**config.mk**
```make
export PLATFORM = ihp-sg13g2
export DESIGN_NAME = qbert_move_ctrl
export DESIGN_NICKNAME = d
export VERILOG_FILES = /design/src/rtl/qbert_move_ctrl.sv
export SDC_FILE = /design/constraint.sdc
export NUM_CORES = 1
export LEC_CHECK = 0
export BUFFER_PORTS_ARGS = -buffer_cell sg13g2_buf_2
export CORE_MARGIN = 20
export CORE_UTILIZATION = 43
export DETAILED_ROUTE_END_ITERATION = 8
export PLACE_DENSITY = 0.74
export SYNTH_ARGS = -nofsm -noshare
export SYNTH_HDL_FRONTEND = slang
export SYNTH_SLANG_ARGS = --single-unit
export TNS_END_PERCENT = 1
```
**constraint.sdc**
```tcl
create_clock -name clk -period 1.93 [get_ports clk]
set_input_delay 0.0965 -clock clk [delete_from_list [all_inputs] [get_ports clk]]
set_output_delay 0.0965 -clock clk [all_outputs]
set_load 0.05 [all_outputs]
```
**src/rtl/qbert_move_ctrl.sv**
```systemverilog
// -----------------------------------------------------------------------------
// qbert_move_ctrl
// Moves Q*bert across a triangular pyramid of cubes. Each accepted move steps
// the sprite centre toward the target cube once per video frame. After
// HOP_FRAMES frames the sprite snaps to the exact target centre and landed_o
// pulses.
//
// Optional feature macro: QBERT_FALL_EN
//   defined   : a move off the pyramid enters FALL. The sprite drifts down
//               until it reaches FALL_Y_LIMIT, then fell_o pulses and Q*bert
//               respawns on cube (0,0).
//   undefined : a move off the pyramid is accepted and discarded.
//
// Reset is asynchronous and active-low. The port is named "reset".
// -----------------------------------------------------------------------------
module qbert_move_ctrl #(
    parameter int          ROWS         = 7,
    parameter logic [10:0] X_ORIGIN     = 11'd400,
    parameter logic [9:0]  Y_ORIGIN     = 10'd200,
    parameter logic [10:0] XSTEP        = 11'd50,
    parameter logic [9:0]  YSTEP        = 10'd90,
    parameter int          HOP_FRAMES   = 10,
    parameter logic [9:0]  FALL_Y_LIMIT = 10'd600
) (
    input  logic        clk,
    input  logic        reset,
    input  logic        frame_tick_i,
    input  logic        cmd_valid_i,
    input  logic [1:0]  cmd_dir_i,
    output logic        cmd_ready_o,
    output logic [10:0] qbert_x_o,
    output logic [9:0]  qbert_y_o,
    output logic [5:0]  cube_idx_o,
    output logic        landed_o,
    output logic        fell_o
);

    // Row and column registers are sized for pyramids of up to 15 rows.
    localparam int RW = 4;
    localparam int CW = $clog2(HOP_FRAMES + 1);

    localparam logic [CW-1:0] LAST_TICK = CW'(HOP_FRAMES - 1);

    // Per-frame movement, kept as two's complement values in the output widths.
    localparam int          DX_I   = int'(XSTEP) / HOP_FRAMES;
    localparam int          DY_I   = int'(YSTEP) / HOP_FRAMES;
    localparam logic [10:0] DX     = 11'(DX_I);
    localparam logic [10:0] NEG_DX = 11'(-DX_I);
    localparam logic [9:0]  DY     = 10'(DY_I);
    localparam logic [9:0]  NEG_DY = 10'(-DY_I);

    // Reject parameter sets that would leave a hop short of its target or
    // end a fall above the pyramid apex.
    if (((int'(XSTEP) % HOP_FRAMES) != 0) || ((int'(YSTEP) % HOP_FRAMES) != 0)) begin : g_bad_step
        $error("XSTEP and YSTEP must be multiples of HOP_FRAMES");
    end
    if (FALL_Y_LIMIT <= Y_ORIGIN) begin : g_bad_limit
        $error("FALL_Y_LIMIT must lie below the pyramid origin");
    end

    typedef enum logic [1:0] {
        DIR_UR = 2'd0,
        DIR_UL = 2'd1,
        DIR_DR = 2'd2,
        DIR_DL = 2'd3
    } dir_e;

    typedef enum logic [1:0] {
        S_IDLE = 2'd0,
        S_HOP  = 2'd1
`ifdef QBERT_FALL_EN
        ,
        S_FALL = 2'd2
`endif
    } state_e;

    state_e        state_q;
    logic [RW-1:0] row_q, col_q;
    logic [RW-1:0] tgt_row_q, tgt_col_q;
    logic [10:0]   tgt_x_q;
    logic [9:0]    tgt_y_q;
    logic [5:0]    tgt_idx_q;
    logic [10:0]   dx_q, x_q;
    logic [9:0]    dy_q, y_q;
    logic [CW-1:0] cnt_q;
    logic [5:0]    idx_q;
    logic          ready_q, landed_q, fell_q;

    // Signed target decode. Working in int lets r-1 and c-1 go negative so
    // that moves off the top or the left edge are flagged as illegal.
    int          nr, nc;
    logic        legal;
    logic [10:0] step_x;
    logic [9:0]  step_y;
    logic [10:0] tgt_x;
    logic [9:0]  tgt_y;
    logic [5:0]  tgt_idx;

    // Decode the target cube, its centre and its index from the requested direction.
    always_comb begin
        // NOTE: every variable gets a default first so no path leaves one
        // unassigned; an unassigned path in always_comb infers a latch.
        nr     = int'(row_q);
        nc     = int'(col_q);
        step_x = DX;
        step_y = DY;
        case (dir_e'(cmd_dir_i))
            DIR_UR: begin nr = nr - 1;                  step_x = DX;     step_y = NEG_DY; end
            DIR_UL: begin nr = nr - 1; nc = nc - 1;     step_x = NEG_DX; step_y = NEG_DY; end
            DIR_DR: begin nr = nr + 1; nc = nc + 1;     step_x = DX;     step_y = DY;     end
            default: begin nr = nr + 1;                 step_x = NEG_DX; step_y = DY;     end
        endcase
        legal   = (nc >= 0) && (nc <= nr) && (nr < ROWS);
        tgt_x   = 11'(int'(X_ORIGIN) + (2 * nc - nr) * int'(XSTEP));
        tgt_y   = 10'(int'(Y_ORIGIN) + nr * int'(YSTEP));
        tgt_idx = 6'((nr * (nr + 1)) / 2 + nc);
    end

    // Move FSM: accept commands in IDLE, step per frame in HOP or FALL, and
    // produce all outputs from registers.
    always_ff @(posedge clk or negedge reset) begin
        if (!reset) begin
            state_q   <= S_IDLE;
            row_q     <= '0;
            col_q     <= '0;
            tgt_row_q <= '0;
            tgt_col_q <= '0;
            tgt_x_q   <= X_ORIGIN;
            tgt_y_q   <= Y_ORIGIN;
            tgt_idx_q <= '0;
            dx_q      <= '0;
            dy_q      <= '0;
            x_q       <= X_ORIGIN;
            y_q       <= Y_ORIGIN;
            cnt_q     <= '0;
            idx_q     <= '0;
            ready_q   <= 1'b1;
            landed_q  <= 1'b0;
            fell_q    <= 1'b0;
        end else begin
            // NOTE: state is updated with non-blocking assignments. Every
            // register then takes its value from the same pre-edge snapshot,
            // whatever order the statements are in.
            landed_q <= 1'b0;
            fell_q   <= 1'b0;
            case (state_q)
                S_IDLE: begin
                    // Command acceptance takes priority; a frame tick in the
                    // same cycle does not move the sprite.
                    if (cmd_valid_i) begin
                        if (legal) begin
                            state_q   <= S_HOP;
                            ready_q   <= 1'b0;
                            tgt_row_q <= RW'(nr);
                            tgt_col_q <= RW'(nc);
                            tgt_x_q   <= tgt_x;
                            tgt_y_q   <= tgt_y;
                            tgt_idx_q <= tgt_idx;
                            dx_q      <= step_x;
                            dy_q      <= step_y;
                            cnt_q     <= '0;
                        end
`ifdef QBERT_FALL_EN
                        else begin
                            // Off the pyramid: keep the sideways drift and
                            // always fall downward.
                            state_q <= S_FALL;
                            ready_q <= 1'b0;
                            dx_q    <= step_x;
                            dy_q    <= DY;
                        end
`endif
                    end
                end
                S_HOP: begin
                    if (frame_tick_i) begin
                        if (cnt_q == LAST_TICK) begin
                            // Snap to the exact centre so that no rounding
                            // error builds up from one hop to the next.
                            x_q      <= tgt_x_q;
                            y_q      <= tgt_y_q;
                            row_q    <= tgt_row_q;
                            col_q    <= tgt_col_q;
                            idx_q    <= tgt_idx_q;
                            cnt_q    <= '0;
                            landed_q <= 1'b1;
                            ready_q  <= 1'b1;
                            state_q  <= S_IDLE;
                        end else begin
                            x_q   <= x_q + dx_q;
                            y_q   <= y_q + dy_q;
                            cnt_q <= cnt_q + CW'(1);
                        end
                    end
                end
`ifdef QBERT_FALL_EN
                S_FALL: begin
                    if (frame_tick_i) begin
                        if (y_q >= FALL_Y_LIMIT) begin
                            x_q     <= X_ORIGIN;
                            y_q     <= Y_ORIGIN;
                            row_q   <= '0;
                            col_q   <= '0;
                            idx_q   <= '0;
                            cnt_q   <= '0;
                            fell_q  <= 1'b1;
                            ready_q <= 1'b1;
                            state_q <= S_IDLE;
                        end else begin
                            x_q <= x_q + dx_q;
                            y_q <= y_q + dy_q;
                        end
                    end
                end
`endif
                default: begin
                    state_q <= S_IDLE;
                    ready_q <= 1'b1;
                end
            endcase
        end
    end

    assign cmd_ready_o = ready_q;
    assign qbert_x_o   = x_q;
    assign qbert_y_o   = y_q;
    assign cube_idx_o  = idx_q;
    assign landed_o    = landed_q;
    assign fell_o      = fell_q;

endmodule

```
# Yosys cells after proc, flatten, opt, wreduce, memory -nomap -nowiden
# Cells that the tools add are included.
[op_classes]
addsub = 13
mul = 3
n_lt_le_gt_ge = 3
eq_ne = 8
mux = 24
bitwise = 1
reduce_logical = 12
[ops]
columns = ["op", "count"]
rows = [
  ["$pmux W32 S2", 1],
  ["$add A32 B2 Y32 const B", 1],
  ["$ge A32 B1 Y1 const B", 1],
  ["$le A32 B32 Y1", 1],
  ["$lt A32 B4 Y1 const B", 1],
  ["$mul A32 B32 Y32", 1],
  ["$mul A32 B6 Y10 const B", 1],
  ["$mul A32 B7 Y9 const B", 1],
  ["$mux W32", 1],
  ["$sub A32 B32 Y32", 1],
  ["$mux W11", 2],
  ["$mux W10", 2],
  ["$mux W4", 4],
  ["$add A10 B11 Y11 const A", 1],
  ["$add A11 B11 Y11", 1],
  ["$add A10 B10 Y10", 1],
  ["$add A4 B1 Y5 const B", 2],
  ["$add A9 B10 Y10 const A", 1],
  ["$sub A4 B1 Y5 const B", 2],
  ["$mux W2", 4],
  ["$ne A2 B2 Y1 const B", 4],
  ["$pmux W4 S2", 1],
  ["$reduce_and A4 Y1", 2],
  ["$mux W1", 7],
  ["other kinds (15)", 20],
]
[word_totals]
regBits = 99
output_inout_bits = 30
elab_cells = 80

# Depth between registers and ports, before layout
# Gate-level depths: netlist (run 1).
[depth]
ltp_word = 9
ltp_mapped = 15
depth_no_buf = 11

# Worst setup path before layout (run 1)
# Ideal clock, no wire load.
[synth_path]
kind = "reg2reg"
from = "reg col_q[0]"
to = "reg tgt_x_q[8]"
arrival_time_ns = 1.969
required_ns = 1.802
setup_slack_ns = -0.168
path_stages_with_launch = 13
n_path_buf = 1
synth_period_minus_slack_ns = 2.098
path_cell_list = "dfrbpq_1 -> buf_8 -> nor2b_1 -> mux2_1 -> a22oi_1 -> a21oi_2 -> a22oi_1 -> xor2_1 -> xnor2_1 -> or2_1 -> nand4_1 -> xor2_1 -> o21ai_1"
[synth_between]
elab_chain_cells = 6
elab_cells_between_ends = 11
classes_between = "add/sub (4); mul (1); order compare (2); mux (1); reduce/logical (3)"
[synth_lines]
columns = ["element", "line_no", "rtl"]
rows = [
  ["start, declared", "78", "logic [RW-1:0] row_q, col_q;"],
  ["start signal, assigned", "183", "col_q <= tgt_col_q;"],
  ["$add A4 B1 Y5 / $sub A4 B1 Y5 (equally long branches)", "110, 109", ""],
  ["$pmux W32 S2 *", "107", "case (dir_e'(cmd_dir_i))"],
  ["branches (longest 4 deep; another with $sub A32 B32 Y32)", "--", ""],
  ["end signal, assigned", "156", "tgt_x_q <= tgt_x;"],
  ["end, declared", "80", "logic [10:0] tgt_x_q;"],
]
# Every way passes the cells marked *.
# A chain may end at the register's enable or synchronous reset.

# Worst setup path in the final report (run 1)
[layout_path]
from = "reg row_q[2]"
to = "reg tgt_x_q[9]"
[layout_between]
elab_chain_cells = 6
elab_cells_between_ends = 11
classes_between = "add/sub (4); mul (1); order compare (2); mux (1); reduce/logical (3)"
[layout_lines]
columns = ["element", "line_no", "rtl"]
rows = [
  ["start, declared", "78", ""],
  ["start signal, assigned", "182", "row_q <= tgt_row_q;"],
  ["$add A4 B1 Y5 / $sub A4 B1 Y5 (equally long branches)", "--", ""],
  ["$mux W32 *", "--", ""],
  ["branches (longest 4 deep; another with $sub A32 B32 Y32)", "--", ""],
]
# Marks and branches as above.

==> summary.md, run 1 <==
| Metric | Value |
|---|---|
| Run status | finished, violations left |
| Failing checks | max-fanout violations, negative setup slack |
| Metal4 WL | between 1 and 1.5 mm |
| Num CTS Buffers | 17 |
| IO Port Bufs | 34 |
| Post-synthesis mux area share | 0.0353 |
| Min Hold Slack | 0.0506 ns |
| Static Leak | approximately 720 nW |
| Relative slew margins | 0.820 |
| DIE AREA | between 0.03 and 0.04 mm² |
| Worst min path class | input port to async pin |
| Syn Inst Count | 701 |
| Vias per cell | 6.36 |
| Most frequent cells in the layout | 133 x buf_1, 113 x o21ai_1, 82 x nand2_1 |
| Hpwl dp | between 10 and 15 mm |
| WP data required | roughly 2.1 ns |
| ANT cells | 0 |
| RSZ-0062 raised after global routing | true |
| Largest net degree at the start of global routing | 17 |
| Syn Std Cell Area | between 0.009 and 0.01 mm² |
| Final antenna-violating net count | 0 |
| CP Launch Type | flop |
| Cell row count | 39 |
| Post-synthesis simple-gate area fraction | 0.230 |
| Worst-Margin Slew | between 0.4 and 0.5 ns |
| Largest fanout on the critical path | 6 |
| Compound-gate portion of the synthesized area | 0.202 |
| Synth Flop Type | dfrbpq_1 |
| FF+latch count, synth | 76 |
| Die Ht | between 150 and 200 µm |
| Starting Density | 0.442 |
| Worst path max stage delay | 0.21 ns |
| Commonest non-fill, non-tap cell in the layout | buf_1 |
| Fin Clk Skew | approximately 0.0065 ns |
| Root buffer cell | buf_8 |
| Wire per inst | 22.6 µm |
| Drt total wl | around 20 mm |
| Vias in the first global route | just over 5000 |
| Routed wl Metal3 | 8.52 mm |
| # Taps | 0 |
| Gpl congestion | around 0.48 |
| Setup Slack @ Placement | -0.0568 ns |
| First-pass DRT Iterations | 4 |
| Ys Warns | 1 |
| Gr ovfl total | 0 |
| All-Layer GR Usage | 0.0721 |
| Final period util | 1.04 |
| Syn avg cell area | about 14 µm² |
| Worst-Skew Late Latency | 0.30 ns |
| Largest family of logic cells by synthesized area | simple AND/OR/NAND/NOR gates |
| Area grow syn2layout | 19.9% |
| CP endpoint kind | flop |
| Share of layout cells above drive strength 1 | 0.123 |
| Register-to-Register Path Depth | 13 |
| Worst Setup Path Type | flop to flop |
| Final setup viols | 4 |
| CP most frequent cell | xor2_1 |
| Final Non-Filler Cells | ~860 |
| Max-cap violations | 0 |
| Crit-path leading delay family | simple AND/OR/NAND/NOR gates |
| Initial antenna violation count | 0 |
| Setup slack after layout | -0.0767 ns |
| Fmax achieved | around 0.5 GHz |
| First-pass GRT wire length | 31.2 mm |
| Maximum root-to-sink buffer count | 2 |
| Fin. Hold Viols | 0 |
| R2r startpoint | row_q[2] |
| Post-synthesis cell type count | 40 |
| Filler cell count | between 1000 and 1500 |
| # hold bufs at CTS | 0 |
| Placed insts | slightly above 800 |
| Min cycle time layout | 2.01 ns |
| CTS tree | done |
| Worst path slowest cell | and4_2 |
| Max-slew violations | 0 |
| Final net count | approximately 860 |
| Xor and xnor fraction of the mapped netlist area | 0.0769 |
| H-tree levels | 4 |
| I/O pin total | 36 |
| Cell Chain, Critical Path | buf_8 -> nor4_2 -> a21o_1 -> xnor2_1 -> a21oi_2 -> a221oi_1 -> buf_2 -> or3_1 -> and4_2 -> xor2_1 -> xor2_1 -> a21oi_1 -> or2_1 |
| Maximum vdd drop | about 13 mV |
| Drt drc | 0 |
| Max-fanout violation count | 1 |
| Tot Pwr | around 4.3 mW |
| Clk sinks | 76 |
| Core area | about 0.022 mm² |
| Metal2 WL | around 9.9 mm |
| Post-Syn Nets | 707 |
| CTS clk-pin slew, worst paths | 0.03 ns |
| PwrDens | ~360 mW/mm² |
| FF-to-FF End | tgt_x_q[9] |
| CP bufs+invs | 2 |
| Worst EP arrival | approximately 2.2 ns |
| Register area share after synthesis | 0.379 |
| Via count | around 5500 |
| Die X | between 150 and 200 µm |
| R2R setup slack | -0.08 ns |
| 1st-iter DRT viols | 370 |
[cell families (layout without fill, tap and decap cells)]
group | after synthesis | count (layout)
AND/OR/NAND/NOR | 256 | 256
multiplexers | 18 | 18
flip-flops | 76 | 76
other | 1 | 1
XOR/XNOR | 52 | 52
AO/OA/AOI/OAI | 202 | 202
buffers and inverters | 96 | 258
[layer usage]
| layer | share of wire | up-vias | global-route usage |
|---|---|---|---|
| Metal5 | 0 | - | 0 |
| Metal3 | 0.44 | 217 | 0.111 |
| Metal4 | 0.058 | 0 | 0.00222 |
| Metal1 | - | 2806 | - |
| Metal2 | 0.51 | 2466 | 0.184 |
[Yosys cell counts, types with 3 or more instances]
cell      count  area share
a21oi_1      35       0.032
nor4_1        9       0.010
buf_8         3      0.0072
xor2_1       10       0.015
nand2_1      83       0.061
buf_1        46       0.034
buf_2         6      0.0055
and3_1        6      0.0078
inv_1        37       0.021
nor3_1       15       0.014
nand2b_1     14       0.013
nor2b_1       6      0.0055
a21o_1       14       0.018
nor2_1       35       0.026
a221oi_1      6      0.0089
dfrbpq_1     76        0.38
or3_1         5      0.0065
a22oi_1      33       0.036
mux2_1       17       0.031
o21ai_1     113        0.10
nand4_1      13       0.014
and2_1       19       0.018
nand3_1      34       0.031
nand3b_1      4      0.0052
xnor2_1      42       0.062
[layout make-up]
class                      count  area (µm²)  share of cell area
tie                            1        7.26            0.000617
inverter                      38         209              0.0177
clock inverter                 4        21.8             0.00185
multi-input combinational    528        5370               0.456
sequential                    76        3740               0.318
timing repair buffer         188        1600               0.136
clock buffer                  28         829              0.0705
[flip-flops by register name (all words and copies together) (netlist names), 2 cells and up]
register and flops:
qbert_x_o 11, qbert_y_o 10, tgt_x_q 8, tgt_y_q 7, cube_idx_o 6, tgt_idx_q 6
cnt_q 4, col_q 4, row_q 4, tgt_col_q 4, tgt_row_q 4, dx_q 3
dy_q 2
[power breakdown]
part / internal [mW] / switching [mW] / total (mW)
sequential: 2.06 / 0 / 2.06
clock: 1.31 / 0.552 / 1.86
combinational: 0.146 / 0.183 / 0.329
total: 3.51 / 0.735 / 4.25
[repair_timing]
item                       4_1_cts  5_1_grt
setup endpoints to repair        6       40
pin swaps                       21       24
setup buffers                    7        6
gates cloned                     0        0
resized for setup               12       13
[how the worst max path moves through the flow]
stage	from	end	cells after the start
final	row_q[2]	tgt_x_q[9]	13
after floorplan	col_q[0]	tgt_x_q[8]	11
after global routing	row_q[2]	tgt_x_q[9]	12
after detailed placement	col_q[1]	tgt_x_q[9]	12
after global placement	row_q[2]	tgt_x_q[9]	13
after CTS	row_q[2]	tgt_x_q[9]	14
[through the flow]
step	setup TNS, ns	utilization	cell area [µm²]
global placement	-0.0521	0.484	10700
global route	-1.67	0.530	11800
detailed placement	-0.399	0.484	10700
CTS	-0.0431	0.527	11700
floorplan	-0.306	-	9830
finish	-0.130	0.530	11800
No activity file was read; power rests on OpenSTA's default activity.
==> run 2, diff against run 1 <==
PLACE_DENSITY = unset   (was 0.74)
==> run 2 against run 1 <==
Against the previous run:
- the flow still finishes with violations (max-fanout violations, negative setup slack)
- combinational power down 5%
- sequential share of layout area up 0.49 points
- cell count down 2.3%
- clock skew up 0.0029 ns
- via count up 0.93%
- power up 0.42%
- die area unchanged
- clock power up 2%
- critical path type unchanged
- largest power group unchanged
- highest routed layer is now Metal5
==> summary.md, run 2 (synthesis gave the netlist of run 1 again) <==
| Metric | Value |
|---|---|
| Run status | finished, violations left |
| Failing checks | max-fanout violations, negative setup slack |
| Clk sinks | 76 (unchanged) |
| ANT cells | 0 (unchanged) |
| FF-to-FF End | tgt_x_q[9] |
| Commonest non-fill, non-tap cell in the layout | buf_1 |
| Maximum root-to-sink buffer count | 2 (unchanged) |
| Gpl congestion | 0.475 (-0.82%) |
| First-pass DRT Iterations | 5 (+1) |
| Vias in the first global route | 5313 (+2.6%) |
| Largest net degree at the start of global routing | 17 (unchanged) |
| I/O pin total | 36 (unchanged) |
| Max-fanout violation count | 1 (unchanged) |
| Initial antenna violation count | 0 (unchanged) |
| Largest fanout on the critical path | 8 (+2) |
| Static Leak | 733 nW (+1.2%) |
| Register-to-Register Path Depth | 14 (+1) |
| Fin Setup TNS | -0.318 ns (-0.188 ns) |
| First-pass GRT wire length | 32.9 mm (+5.5%) |
| Fmax achieved | 0.493 GHz (-1.0%) |
| Internal | 3.50 mW (-0.46%) |
| Crit-path leading delay family | compound AO/OA/AOI/OAI gates |
| Worst path max stage delay | 0.22 ns (about the same) |
| Endpoint, Worst Hold | state_q[0] |
| Relative slew margins | 0.782 (-0.0388) |
| Final net count | 836 (-2.3%) |
| 1st-iter DRT viols | 401 (+8.4%) |
| Vias per cell | 6.57 (+3.3%) |
| Worst-Skew Late Latency | 0.30 ns (about the same) |
| Via count | 5540 (+0.93%) |
| Hold Crit Depth | 3 |
| Fin. Hold Viols | 0 (unchanged) |
| Num CTS Buffers | 17 (unchanged) |
| H-tree levels | 4 (unchanged) |
| Die Ht | 191 µm (unchanged) |
| Drt drc | 0 (unchanged) |
| Maximum vdd drop | 6.92 mV (-49%) |
| Routed wl Metal3 | 8.85 mm (+3.9%) |
| Clock power frac | 0.444 (+0.006) |
| All-Layer GR Usage | 0.0768 (+0.00466) |
| Area grow syn2layout | 18.0% |
| Share of layout cells above drive strength 1 | 0.129 (+0.00647) |
| Setup slack after layout | -0.0978 ns (-0.0210 ns) |
| Max-cap violations | 0 (unchanged) |
| # hold bufs at CTS | 0 (unchanged) |
| Core area | 0.0222 mm² (unchanged) |
| Switching Share | 0.180 (+0.00725) |
| Largest register FFs | 11 (unchanged) |
| Drt total wl | 20.7 mm (+5.7%) |
| DIE AREA | 0.0365 mm² (unchanged) |
| Cell row count | 39 (unchanged) |
| Final period util | 1.05 (+0.0109) |
| Hold Crit Start | frame_tick_i |
| Metal2 WL | 10.3 mm (+4.5%) |
| Worst min path class | input port to flop |
| CP Launch Type | flop |
| Sw Pwr | 769 µW (+4.6%) |
| R2R setup slack | -0.1 ns (-0.02 ns) |
| # Taps | 0 (unchanged) |
| Gr ovfl total | 0 (unchanged) |
| Comb power frac | 0.073 (-0.004) |
| Cell Chain, Critical Path | nor2b_2 -> mux2_2 -> a22oi_1 -> buf_1 -> a21oi_2 -> a221oi_1 -> buf_2 -> buf_1 -> o21ai_1 -> nand4_1 -> nand4_1 -> xnor2_1 -> a221oi_1 -> or2_1 |
| Metal4 WL | 1.44 mm (+26%) |
| CP endpoint kind | flop |
| RSZ-0062 raised after global routing | true |
| Die X | 191 µm (unchanged) |
| Hpwl dp | 15.6 mm (+3.8%) |
| Final setup viols | 5 (+1) |
| CP bufs+invs | 3 (+1) |
| Worst-Margin Slew | 0.548 ns (+0.0972 ns) |
| R2r startpoint | col_q[0] |
| Sequential share of power | 0.482 (-0.002) |
| Fin Clk Skew | 0.00942 ns (+0.00295 ns) |
| Starting Density | 0.442 (unchanged) |
| Most frequent cells in the layout | 114 x buf_1, 113 x o21ai_1, 83 x nand2_1 |
| IO Port Bufs | 34 (unchanged) |
| CTS clk-pin slew, worst paths | 0.03 ns (about the same) |
| Worst Setup Path Type | flop to flop |
| Worst EP arrival | 2.21 ns (+0.02 ns) |
| CTS tree | done |
| PwrDens | 368 mW/mm² (+2.0%) |
| Max-slew violations | 0 (unchanged) |
| Tot Pwr | 4.27 mW (+0.42%) |
| Min cycle time layout | 2.03 ns (+0.0210 ns) |
| Wire per inst | 24.5 µm (+8.2%) |
| WP data required | 2.11 ns (about the same) |
| Root buffer cell | buf_8 |
| Final antenna-violating net count | 0 (unchanged) |
| Worst path slowest cell | mux2_2 |
run 2: cell types whose count changed in the layout (fill, tap and decap cells not counted), sizes merged:
cell / previous run / this run
buf: 216 / 196
run 2: how the worst max path moves through the flow:
| stage | from | endpoint | slack (ns) | cells past startpoint |
|---|---|---|---|---|
| floorplan | col_q[0] | tgt_x_q[8] | -0.11 | 11 |
| global placement | cmd_dir_i[1] | tgt_x_q[9] | -0.03 | 12 |
| detailed placement | cmd_dir_i[1] | tgt_x_q[9] | -0.12 | 12 |
| CTS | col_q[0] | tgt_x_q[9] | -0.04 | 12 |
| global route | row_q[1] | tgt_x_q[7] | -0.23 | 15 |
| finish | col_q[0] | tgt_x_q[9] | -0.1 | 14 |
run 2: cell type report:
cell class                      count  area, µm²
Clock buffer                       28        829
Clock inverter                      4       21.8
Inverter                           38        210
Multi-Input combinational cell    528       5390
Timing Repair Buffer              168       1390
Fill cell                        1287      10600
Tie cell                            1       7.26
Sequential cell                    76       3730
run 2: worst reg2reg max path, stage delays in order, from the launching register on:
cell	delay (ns)
dfrbpq_2	0.20
nor2b_2	0.13
mux2_2	0.22
a22oi_1	0.11
buf_1	0.11
a21oi_2	0.04
a221oi_1	0.14
buf_2	0.15
buf_1	0.09
o21ai_1	0.07
nand4_1	0.07
nand4_1	0.16
xnor2_1	0.17
a221oi_1	0.15
or2_1	0.10
run 2: per-layer routing:
metal / part of all wire / GRT usage / up-vias
Metal1: - / - / 2773
Metal2: 0.50 / 0.197 / 2502
Metal3: 0.43 / 0.116 / 260
Metal4: 0.070 / 0.00358 / 5
Metal5: 0.0021 / 0 / -
run 2: stage by stage:
stage	utilization	setup WS [ns]	area, µm²	std cells	hold slack (ns)
floorplan	-	-0.106	9830	701	0.194
global placement	0.476	-0.0339	10600	800	0.262
detailed placement	0.476	-0.122	10600	800	0.265
CTS	0.517	-0.0374	11500	838	0.0409
global route	0.521	-0.234	11600	843	0.0490
finish	0.521	-0.0978	11600	843	0.0648
run 2: power by group through the flow:
stage | combinational, mW | clock [mW] | sequential (mW)
2_1_floorplan | 0.205 | 0 | 2.08
4_1_cts | 0.304 | 1.93 | 2.06
3_5_place_dp | 0.300 | 0 | 2.08
5_1_grt | 0.343 | 1.99 | 2.06
6_report | 0.313 | 1.90 | 2.06
3_3_place_gp | 0.292 | 0 | 2.08
run 2: what timing repair did:
item	4_1_cts	5_1_grt
endpoints found under the setup margin	18	39
pin swaps	17	24
gates resized for setup	8	20
setup buffers	6	5
==> run 3, diff against run 2 <==
PLACE_DENSITY = 0.63   (was unset)
REMOVE_ABC_BUFFERS = 1   (was unset)
==> run 3 against run 2 <==
Against the previous run:
- the run still ends with max-fanout violations, negative setup slack unresolved
- worst setup slack gained 0.083 ns
- non-clock buffer count grew 22
- worst hold slack lost 0.023 ns
- critical path depth shrank 1
- clock power shrank 7%
- critical path type unchanged
- critical endpoint is now tgt_x_q[8]
- largest cell class unchanged
==> summary.md, run 3 (synthesis gave the netlist of run 1 again) <==
| Metric | Value |
|---|---|
| Run status | finished, violations left |
| Failing checks | max-fanout violations, negative setup slack |
| Fin Clk Skew | 0.0179 ns (+0.00849 ns) |
| Static Leak | 729 nW (-0.58%) |
| Dpl cell area | 0.0107 mm² (+0.91%) |
| Metal2 WL | 10.3 mm (about the same) |
| Placed insts | 814 (+1.8%) |
| Via count | 5464 (-1.4%) |
| Final antenna-violating net count | 0 (unchanged) |
| IO Port Bufs | 34 (unchanged) |
| Num CTS Buffers | 17 (unchanged) |
| Die Ht | 191 µm (unchanged) |
| Worst-Margin Slew | 0.322 ns (-0.226 ns) |
| Core area | 0.0222 mm² (unchanged) |
| Maximum root-to-sink buffer count | 2 (unchanged) |
| Largest register FFs | 11 (unchanged) |
| Max-slew violations | 0 (unchanged) |
| Routed wl Metal3 | 8.58 mm (-3.1%) |
| Hpwl dp | 15.4 mm (-0.76%) |
| Initial antenna violation count | 0 (unchanged) |
| DIE AREA | 0.0365 mm² (unchanged) |
| Final setup viols | 2 (-3) |
| Drt drc | 0 (unchanged) |
| Vias per cell | 6.40 (-2.6%) |
| Share of layout cells above drive strength 1 | 0.129 (-0.000494) |
| H-tree levels | 4 (unchanged) |
| Final period util | 1.01 (-0.0428) |
| Clk sinks | 76 (unchanged) |
| ANT cells | 0 (unchanged) |
| CP Launch Type | flop |
| 1st-iter DRT viols | 460 (+15%) |
| Tot Pwr | 4.16 mW (-2.6%) |
| Max-fanout violation count | 1 (unchanged) |
| Min cycle time layout | 1.95 ns (-0.0827 ns) |
| WP data required | 2.11 ns (about the same) |
| Largest net degree at the start of global routing | 17 (unchanged) |
| PwrDens | 356 mW/mm² (-3.4%) |
| CP endpoint kind | flop |
| Relative slew margins | 0.872 (+0.0900) |
| Commonest non-fill, non-tap cell in the layout | buf_1 |
| First-pass DRT Iterations | 5 (unchanged) |
| Worst EP arrival | 2.12 ns (-0.09 ns) |
| Starting Density | 0.442 (unchanged) |
| Root buffer cell | buf_8 |
| Maximum vdd drop | 16.0 mV (+130%) |
| Setup Slack @ Placement | -0.0878 ns (+0.0342 ns) |
| First-pass GRT wire length | 32.0 mm (-2.7%) |
| Gpl congestion | 0.491 (+3.4%) |
| Largest fanout on the critical path | 6 (-2) |
| RSZ-0062 raised after global routing | true |
| # Taps | 0 (unchanged) |
| Drt total wl | 20.0 mm (-3.1%) |
| I/O pin total | 36 (unchanged) |
| Wire per inst | 23.4 µm (-4.4%) |
| Worst-Skew Late Latency | 0.31 ns (about the same) |
| Area grow syn2layout | 19.0% |
| Fmax achieved | 0.514 GHz (+4.2%) |
| Die X | 191 µm (unchanged) |
| Setup slack after layout | -0.0151 ns (+0.0827 ns) |
| Fin. Hold Viols | 0 (unchanged) |
| CTS clk-pin slew, worst paths | 0.03 ns (about the same) |
| Final Non-Filler Cells | 854 (+1.3%) |
| Metal4 WL | 1.12 mm (-22%) |
| Cell area after layout | 0.0117 mm² (+0.86%) |
| All-Layer GR Usage | 0.0751 (-0.00164) |
| Final net count | 858 (+2.6%) |
| Worst Setup Path Type | flop to flop |
| Worst min path class | input port to flop |
| Gr ovfl total | 0 (unchanged) |
| Most frequent cells in the layout | 120 x buf_1, 113 x o21ai_1, 82 x nand2_1 |
| Vias in the first global route | 5242 (-1.3%) |
| CTS tree | done |
| Cell row count | 39 (unchanged) |
| Max-cap violations | 0 (unchanged) |
## run 3: cell count changes in the layout (fill, tap and decap cells not counted), moves of 2 or more
cell | previous run | this run
dfrbpq_2 | 6 | 4
buf_1 | 114 | 120
buf_4 | 4 | 10
dfrbpq_1 | 70 | 72
## run 3: metal layers
layer   GRT usage  share of wire  vias to the layer above
Metal1          -              -                     2796
Metal2      0.197           0.52                     2460
Metal3      0.112           0.43                      208
Metal4    0.00198          0.056                        0
Metal5          0              0                        -
## run 3: cell type report
type | count | area [µm²]
Clock buffer | 17 | 749
Fill cell | 1264 | 10500
Multi-Input combinational cell | 528 | 5380
Sequential cell | 76 | 3730
Timing Repair Buffer | 190 | 1580
Inverter | 38 | 209
Tie cell | 1 | 7.26
Clock inverter | 4 | 21.8
## run 3: worst max-delay path, cell delays in order, from the launching register on
cell      delay [ns]
dfrbpq_2        0.20
buf_1           0.10
xnor2_1         0.14
buf_1           0.12
nand2_1         0.08
a22oi_1         0.15
or3_2           0.17
a21o_1          0.12
a21o_1          0.11
a21o_1          0.12
buf_1           0.13
nand4_1         0.15
xor2_1          0.13
o21ai_1         0.10
## run 3: through the flow
| stage | util | hold slack (ns) | setup TNS [ns] |
|---|---|---|---|
| after global placement | 0.480 | 0.264 | -1.67 |
| after detailed placement | 0.480 | 0.266 | -0.330 |
| after global routing | 0.526 | 0.00767 | -0.814 |
| after CTS | 0.520 | 0.0332 | 0 |
| final | 0.526 | 0.0420 | -0.0153 |
| after floorplan | - | 0.178 | -58.75 |
## run 3: path summary, 6_finish.rpt
check,startpoint,slack (ns),depth (start not counted),end
max,col_q[0],-0.02,13,tgt_x_q[8]
min,cmd_dir_i[0],0.04,2,dx_q[2]
max reg2reg,col_q[0],-0.02,13,tgt_x_q[8]
min reg2reg,tgt_row_q[3],0.27,1,tgt_row_q[3]
max in group asynchronous,reset,1.31,3,qbert_y_o[1]
min in group asynchronous,reset,0.07,1,dy_q[3]
## run 3: power by group
part	internal (mW)	switching (mW)
sequential	2.06	0
clock	1.25	0.526
combinational	0.142	0.185
## run 3: what timing repair did
action,in CTS,in global routing
hold buffers,0,1
endpoints found under the hold margin,0,1
setup buffers,13,5
gates resized for setup,9,18
pin swaps,14,25
setup endpoints to repair,24,40
